==> config.mk <==
export PLATFORM = ihp-sg13g2
export DESIGN_NAME = click_decoder
export DESIGN_NICKNAME = d
export VERILOG_FILES = /design/src/rtl/click_pkg.sv /design/src/rtl/window_timer.sv /design/src/rtl/click_decoder.sv
export SDC_FILE = /design/constraint.sdc
export NUM_CORES = 1
export LEC_CHECK = 0
export ABC_CLOCK_PERIOD_IN_PS = 800
export BUFFER_PORTS_ARGS = -buffer_cell sg13g2_buf_2
export CAP_MARGIN = 25
export CORE_AREA = 20 20 83 86
export CTS_BUF_LIST = sg13g2_buf_16
export DETAILED_ROUTE_END_ITERATION = 10
export DIE_AREA = 0 0 103 106
export HOLD_SLACK_MARGIN = 0.06
export PLACE_DENSITY = 0.37
export SYNTH_ARGS = -nofsm -noshare
export SYNTH_HDL_FRONTEND = slang
export SYNTH_SLANG_ARGS = --single-unit
==> constraint.sdc <==
create_clock -name clk -period 0.8 [get_ports clk]
set_input_delay 0.04 -clock clk [delete_from_list [all_inputs] [get_ports clk]]
set_output_delay 0.04 -clock clk [all_outputs]
set_load 0.005 [all_outputs]
==> src/rtl/click_pkg.sv <==
// Shared types for the click decoder: FSM state and decoded click event.
package click_pkg;

    typedef enum logic [1:0] {
        IDLE = 2'd0,
        ONE  = 2'd1,
        TWO  = 2'd2
    } click_state_t;

    typedef enum logic [1:0] {
        EVT_NONE   = 2'd0,
        EVT_SINGLE = 2'd1,
        EVT_DOUBLE = 2'd2,
        EVT_TRIPLE = 2'd3
    } click_evt_t;

endpackage

==> src/rtl/window_timer.sv <==
// Inter-click window countdown: load WINDOW-1, decrement, saturate at zero.
// zero is combinational from the count register.
module window_timer #(
    parameter int WINDOW = 8
) (
    input  logic clk,
    input  logic rst,
    input  logic load,
    input  logic dec,
    output logic zero
);
    localparam int CW = $clog2(WINDOW);

    logic [CW-1:0] cnt_d;
    logic [CW-1:0] cnt_q;

    always_comb begin
        cnt_d = cnt_q;
        if (load) begin
            cnt_d = CW'(WINDOW - 1);
        end else if (dec && (cnt_q != '0)) begin
            cnt_d = cnt_q - CW'(1);
        end
    end

    always_ff @(posedge clk) begin
        if (rst) begin
            cnt_q <= '0;
        end else begin
            cnt_q <= cnt_d;
        end
    end

    assign zero = (cnt_q == '0);

endmodule

==> src/rtl/click_decoder.sv <==
// Classifies debounced press pulses into single/double/triple clicks; outputs are
// registered one cycle after the deciding cycle. CLICK_TRIPLE_EN enables the TWO state.
module click_decoder
    import click_pkg::*;
#(
    parameter int WINDOW = 8
) (
    input  logic clk,
    input  logic rst,
    input  logic pulse_in,
    output logic single_click,
    output logic double_click,
    output logic triple_click,
    output logic busy
);
    click_state_t state_d, state_q;
    click_evt_t   evt_d;
    logic         single_q, double_q, triple_q;
    logic         tmr_load, tmr_dec, tmr_zero;

    window_timer #(.WINDOW(WINDOW)) u_timer (
        .clk  (clk),
        .rst  (rst),
        .load (tmr_load),
        .dec  (tmr_dec),
        .zero (tmr_zero)
    );

    // A pulse always takes priority over an expiring window.
    always_comb begin
        state_d  = state_q;
        evt_d    = EVT_NONE;
        tmr_load = 1'b0;
        tmr_dec  = 1'b0;
        case (state_q)
            IDLE: begin
                if (pulse_in) begin
                    state_d  = ONE;
                    tmr_load = 1'b1;
                end
            end
            ONE: begin
                if (pulse_in) begin
`ifdef CLICK_TRIPLE_EN
                    state_d  = TWO;
                    tmr_load = 1'b1;
`else
                    state_d  = IDLE;
                    evt_d    = EVT_DOUBLE;
`endif
                end else if (tmr_zero) begin
                    state_d = IDLE;
                    evt_d   = EVT_SINGLE;
                end else begin
                    tmr_dec = 1'b1;
                end
            end
`ifdef CLICK_TRIPLE_EN
            TWO: begin
                if (pulse_in) begin
                    state_d = IDLE;
                    evt_d   = EVT_TRIPLE;
                end else if (tmr_zero) begin
                    state_d = IDLE;
                    evt_d   = EVT_DOUBLE;
                end else begin
                    tmr_dec = 1'b1;
                end
            end
`endif
            default: state_d = IDLE;
        endcase
    end

    always_ff @(posedge clk) begin
        if (rst) begin
            state_q  <= IDLE;
            single_q <= 1'b0;
            double_q <= 1'b0;
            triple_q <= 1'b0;
        end else begin
            state_q  <= state_d;
            single_q <= (evt_d == EVT_SINGLE);
            double_q <= (evt_d == EVT_DOUBLE);
            triple_q <= (evt_d == EVT_TRIPLE);
        end
    end

    assign single_click = single_q;
    assign double_click = double_q;
    assign triple_click = triple_q;
    assign busy         = (state_q != IDLE);

    a_window_min: assert property (@(posedge clk) WINDOW >= 2);

endmodule

==> run metrics, run 1 <==
Slew @ Worst Pin=108.0 ps; flops & latches, synth=6; Final Hold Fails=0; Core Region=3774 sq um; max-fanout violation count=0; P&R area growth vs syn=40.42%; # hold bufs at CTS=0; CP max FO=4; Mapped Cells=32; Unique masters post-synth=18; maximum capacitance violations=0; Synth Flop Type=dfrbpq_1; critical hold path startpoint=rst; vias in the first global route=217; reg2reg end=u_timer.cnt_q[1]$_SDFFE_PP0P_; # Post-CTS Setup Buffers=0; FMAX=1.533 GHz; Synth Area per Inst=16.27 sq um; pins over their slew limit=0; Nets=49; die height=106 um; antenna cell count=0; Hold EP=u_timer.cnt_q[0]$_SDFFE_PP0P_; CTS clock-pin slew for the worst setup and hold paths=20 ps; Metal3 Routed Length=391 um; final non-filler cell total=44; RSZ-0062 raised after global routing=no; Worst R2R Path Depth=3; PD cells=1582 nW/um^2; Total GRT Usage=1.281%; Tmin final=652.1 ps; Initial Utilization=13.80%; CTS Buf Count=3; dpl cell area=595.1 sq um; Finished Cell Area=731.2 sq um; setup_tns=0 ps; Longest Clk Path Bufs=2; Routed Wire Length=820 um; TritonRoute pass-1 iters=3; H-tree levels=1; vias=216; DRC=0; GPL Wtd Cong=0.4577; largest net degree at the start of global routing=7; WHS Path Cells=2; crit path DAT=640 ps; Worst setup SP type=flip-flop; Clk Tree Root Cell=buf_16; Ports=7; Fill cells=268; critical path capture point type=flip-flop; Die X=103 um; Detailed Route Iter0 Violations=37; CTS tree=built; outcome=finished, final reports clean; CP Class=reg -> reg; R2R Setup Slk=150 ps; area of the multi-input gates=188.7 sq um; final period utilization=81.52%; clock sink count=6; # port buffers=5; drt via density=4.909; yosys warns=1; gr ovfl total=0; sequential share of the synthesized area=56.45%; clock latency on the worst-skew pair=120 ps; post-detail-place hpwl=654.7 um; leakage=194.9 nW; Hold Crit Class=in -> reg; worst reg2reg path startpoint=state_q[0]$_SDFFE_PP0P_; row count=16; Setup Skew=0.7808 ps; Tapcell Cnt=0; die area=10920 sq um; Metal2 Wirelength=428 um; Metal4 routed WL=0 um; DP Cell Count=41; synthesized cell area=520.7 sq um; first-pass GRT wire length=1.317 mm; WL/cell=18.64 um; initial antenna violation count=0; CP required=790 ps; Slew headroom=95.69%; Peak VDD IR=3.466 mV; post-CTS resize count=0; share of layout cells above drive strength 1=22.73%; antenna viol nets, final=0; Final setup viols=0; register area=293.9 sq um
how the worst max path moves through the flow:
stage / slack, ps / end / start
final: 150 / u_timer.cnt_q[1]$_SDFFE_PP0P_ / state_q[0]$_SDFFE_PP0P_
after global routing: 80 / u_timer.cnt_q[1]$_SDFFE_PP0P_ / state_q[0]$_SDFFE_PP0P_
after CTS: 140 / u_timer.cnt_q[1]$_SDFFE_PP0P_ / state_q[0]$_SDFFE_PP0P_
after detailed placement: 140 / u_timer.cnt_q[1]$_SDFFE_PP0P_ / state_q[0]$_SDFFE_PP0P_
after global placement: 120 / u_timer.cnt_q[2]$_SDFFE_PP0P_ / state_q[0]$_SDFFE_PP0P_
after floorplan: 200 / u_timer.cnt_q[1]$_SDFFE_PP0P_ / state_q[0]$_SDFFE_PP0P_
where the power goes:
| group | internal (W) | switching [W] | total (W) |
|---|---|---|---|
| Combinational | 0.0000249 | 0.0000272 | 0.0000521 |
| Sequential | 0.000430 | 0.0000118 | 0.000442 |
| Clock | 0.000544 | 0.000118 | 0.000662 |
| Total | 0.000999 | 0.000157 | 0.00116 |
critical path: stages, from the launching register on:
cell and delay (ps):
dfrbpq_1 190, nor2b_2 150, nand3_1 100, a21oi_1 90
cell usage after synthesis (2+ instances only):
master | count | share of area [%]
dfrbpq_1 | 6 | 56
nor3_1 | 3 | 5.2
a21oi_1 | 4 | 7.0
or2_1 | 2 | 3.5
inv_1 | 3 | 3.1
nand2_1 | 2 | 2.8
sequential cells by signal (all words and copies together), names as in the netlist:
name and count:
u_timer.cnt_q 3, double_click 1, single_click 1, state_q 1
layout make-up:
type,instances,area share [%]
clock buffer,3,18.61
inverter,3,2.233
multi-input combinational,20,25.81
sequential,6,40.20
tie,7,6.948
timing repair buffer,5,6.203
logic make-up (layout without fill, tap and decap cells):
kind of cell,after synthesis,count (layout),share of synthesized area [%]
other,2,7,2.788
and+or+nand+nor,13,13,22.65
buffers and inverters,4,11,4.530
DFF,6,6,56.45
AOI/OAI and AO/OA,7,7,13.58
stage by stage:
stage          power (W)  worst slack [ps]  hold WS [ps]  utilization, %
2_1_floorplan  0.0004778             202.4         92.72               -
3_3_place_gp   0.0004980             122.4         211.6           15.77
3_5_place_dp   0.0004965             142.5         210.1           15.77
4_1_cts         0.001167             136.3         87.43           19.38
5_1_grt         0.001192             80.70         99.80           19.38
6_report        0.001156             147.9         89.83           19.38
layout by cell type, fill, tap and decap left out, drive strengths merged:
master  count
o21ai       1
nand2       2
nor2        1
nand3       1
tiehi       6
dfrbpq      6
nand2b      1
buf         8
inv         3
a21oi       4
nor3        3
a221oi      1
nor2b       1
tielo       1
or2         3
a22oi       1
and2        1
metal layers:
| metal | GRT usage (%) | part of all wire [%] | up-vias |
|---|---|---|---|
| Metal4 | 0 | 0 | 0 |
| Metal5 | 0 | 0 | - |
| Metal3 | 2.172 | 48 | 0 |
| Metal2 | 3.080 | 52 | 87 |
| Metal1 | - | - | 129 |
No activity file was read; power rests on OpenSTA's default activity.
==> run 2, diff against run 1 <==
- ABC_AREA: default -> 1
- PLACE_DENSITY: 0.37 -> 0.36
==> run 2 against run 1 <==
Against the previous run: sequential power decreased by 1%; clock skew about the same; clock power grew 0.8%; final cell count rose by 4.5%; utilization fell by 0.14 points; non-clock buffer count did not move; hold slack worse by 15 ps; sequential share of layout area grew 0.30 points; first-iteration DRC count shrank 14%; highest routed layer is now Metal4; register-to-register slack about the same; combinational power fell by 7.1%.
==> run metrics, run 2 <==
antenna cell count=0 (unchanged); PD cells=1586 nW/um^2 (+0.28%); most used cell along the critical path=nor2b_1; Mapped Cells=34 (+6.3%); GPL Wtd Cong=0.4633 (+1.2%); H-tree levels=1 (unchanged); Peak VDD IR=5.511 mV (+59%); vias=215 (-0.46%); antenna viol nets, final=0 (unchanged); DRC=0 (unchanged); Unique masters post-synth=15 (-3); # hold bufs at CTS=0 (unchanged); # Post-CTS Setup Buffers=0 (unchanged); cell accounting for the most synthesized area=dfrbpq_1; die area=10920 sq um (unchanged); most common cell in the netlist=dfrbpq_1; Crit path largest cell delay=200 ps (about the same); final period utilization=82.85% (+1.3 points); synthesized cell area=515.3 sq um (-1.0%); yosys warns=1 (unchanged); Area contributors post-synth=dfrbpq_1 (57%), nand2_1 (5.6%), inv_1 (5.3%); Nets=51 (+4.1%); max-fanout violation count=0 (unchanged); crit path DAT=660 ps (+20 ps); drt via density=4.674 (-4.8%); RSZ-0062 raised after global routing=no; Routed Wire Length=818 um (-0.24%); post-CTS resize count=0 (unchanged); max reg flops=3 (unchanged); CP required=800 ps (about the same); vias in the first global route=250 (+15%); sequential share of the synthesized area=57.04% (+0.59 points); Slew @ Worst Pin=103.0 ps (-5.016 ps); Final Hold Fails=0 (unchanged); FMAX=1.509 GHz (-1.6%); CP max FO=4 (unchanged); Most flops, register=u_timer.cnt_q; DP Cell Count=43 (+4.9%); Hold EP=u_timer.cnt_q[2]$_SDFFE_PP0P_; reg2reg end=u_timer.cnt_q[1]$_SDFFE_PP0P_; Synth Area per Inst=15.16 sq um (-6.9%); most frequent cells in the layout=dfrbpq_1 (6), tiehi (6), inv_1 (5), buf_2 (5), nand2_1 (4); Tapcell Cnt=0 (unchanged); Detailed Route Iter0 Violations=32 (-14%); CTS clock-pin slew for the worst setup and hold paths=20 ps (about the same); share of layout cells above drive strength 1=23.91% (+1.2 points); WL/cell=17.78 um (-4.6%); critical hold path startpoint=rst; initial antenna violation count=0 (unchanged); synth cell count leaders=dfrbpq_1 (6), inv_1 (5), nand2_1 (4), a21oi_1 (3); cell family with most CP delay=simple AND/OR/NAND/NOR gates; Total GRT Usage=1.406% (+0.13 points); CTS Buf Count=3 (unchanged); Core Region=3774 sq um (unchanged); outcome=finished, final reports clean; row count=16 (unchanged); clock latency on the worst-skew pair=120 ps (about the same); clock sink count=6 (unchanged); TritonRoute pass-1 iters=4 (+1); die height=106 um (unchanged); Hold Crit Class=in -> reg; Setup Skew=0.7566 ps (-0.02420 ps); Clk Tree Root Cell=buf_16; Crit. path cell count=5 (+2); top cell type's share of synthesized area=57.04% (+0.59 points); worst reg2reg path startpoint=state_q[0]$_SDFFE_PP0P_; CTS tree=built; WHS Path Cells=2 (unchanged); Slew headroom=95.89% (+0.20 points); pins over their slew limit=0 (unchanged); CP Class=reg -> reg; Worst R2R Path Depth=5 (+2); first-pass GRT wire length=1.368 mm (+3.9%); Worst setup SP type=flip-flop; # port buffers=5 (unchanged); Tmin final=662.8 ps (+10.70 ps); CP Buf/Inv Count=1 (+1); maximum capacitance violations=0 (unchanged); Synth Flop Type=dfrbpq_1; gr ovfl total=0 (unchanged); flops & latches, synth=6 (unchanged); Die X=103 um (unchanged); R2R Setup Slk=140 ps (about the same); post-detail-place hpwl=658 um (+0.50%); setup_tns=0 ps (unchanged); largest net degree at the start of global routing=6 (-1); Initial Utilization=13.65% (-0.14 points); Ports=7 (unchanged); Final setup viols=0 (unchanged); leakage=194.4 nW (-0.23%); critical path capture point type=flip-flop; P&R area growth vs syn=40.84%; Longest Clk Path Bufs=2 (unchanged); CP cell instances=inv_2 -> nor2_2 -> nand3_1 -> nor2b_1 -> nor2b_1; final non-filler cell total=46 (+4.5%); CP max-delay cell=dfrbpq_1
run 2: cell types whose count changed in the layout (fill, tap and decap cells not counted), sizes merged, moves of 2 or more:
cell	change
nand2	+2
inv	+3
or2	-3
nor2	+3
run 2: worst max-delay path by stage:
| stage | startpoint | to |
|---|---|---|
| 2_1_floorplan | state_q[0]$_SDFFE_PP0P_ | u_timer.cnt_q[1]$_SDFFE_PP0P_ |
| 3_3_place_gp | state_q[0]$_SDFFE_PP0P_ | u_timer.cnt_q[1]$_SDFFE_PP0P_ |
| 3_5_place_dp | state_q[0]$_SDFFE_PP0P_ | u_timer.cnt_q[1]$_SDFFE_PP0P_ |
| 4_1_cts | state_q[0]$_SDFFE_PP0P_ | u_timer.cnt_q[1]$_SDFFE_PP0P_ |
| 5_1_grt | state_q[0]$_SDFFE_PP0P_ | u_timer.cnt_q[1]$_SDFFE_PP0P_ |
| 6_report | state_q[0]$_SDFFE_PP0P_ | u_timer.cnt_q[1]$_SDFFE_PP0P_ |
run 2: final cells by class:
| cell class | count | area [sq um] |
|---|---|---|
| Inverter | 6 | 34.47 |
| Clock buffer | 3 | 136.1 |
| Tie cell | 7 | 50.80 |
| Sequential cell | 6 | 293.9 |
| Fill cell | 273 | 3048 |
| Multi-Input combinational cell | 19 | 165.1 |
| Timing Repair Buffer | 5 | 45.36 |
run 2: report_power, final:
group | switching [W] | internal, W
sequential | 0.00000758 | 0.000429
clock | 0.000123 | 0.000544
combinational | 0.0000292 | 0.0000192
run 2: per-layer routing:
| metal | global-route usage, % | wire, um | share of wire, % | vias up |
|---|---|---|---|---|
| Metal2 | 2.851 | 409 | 50 | 88 |
| Metal3 | 2.765 | 404 | 49 | 2 |
| Metal4 | 0 | 3 | 0.37 | 0 |
| Metal1 | - | - | - | 125 |
| Metal5 | 0 | 0 | 0 | - |
run 2: metrics by stage:
stage	utilization, %	setup WS (ps)	cell area (sq um)	hold WS [ps]	power, W
finish	19.23	137.2	725.8	74.73	0.001151
global route	19.23	71.89	725.8	84.98	0.001182
CTS	19.23	134.0	725.8	73.41	0.001158
detailed placement	15.63	142.1	589.7	200.5	0.0004872
global placement	15.63	130.3	589.7	202.6	0.0004883
floorplan	-	191.0	551.6	92.72	0.0004709
run 2: cells by family after synthesis:
kind of cell,share of synthesized area [%]
and+or+nand+nor,25.00
buffers and inverters,8.099
DFF,57.04
AOI/OAI and AO/OA,7.042
other,2.817
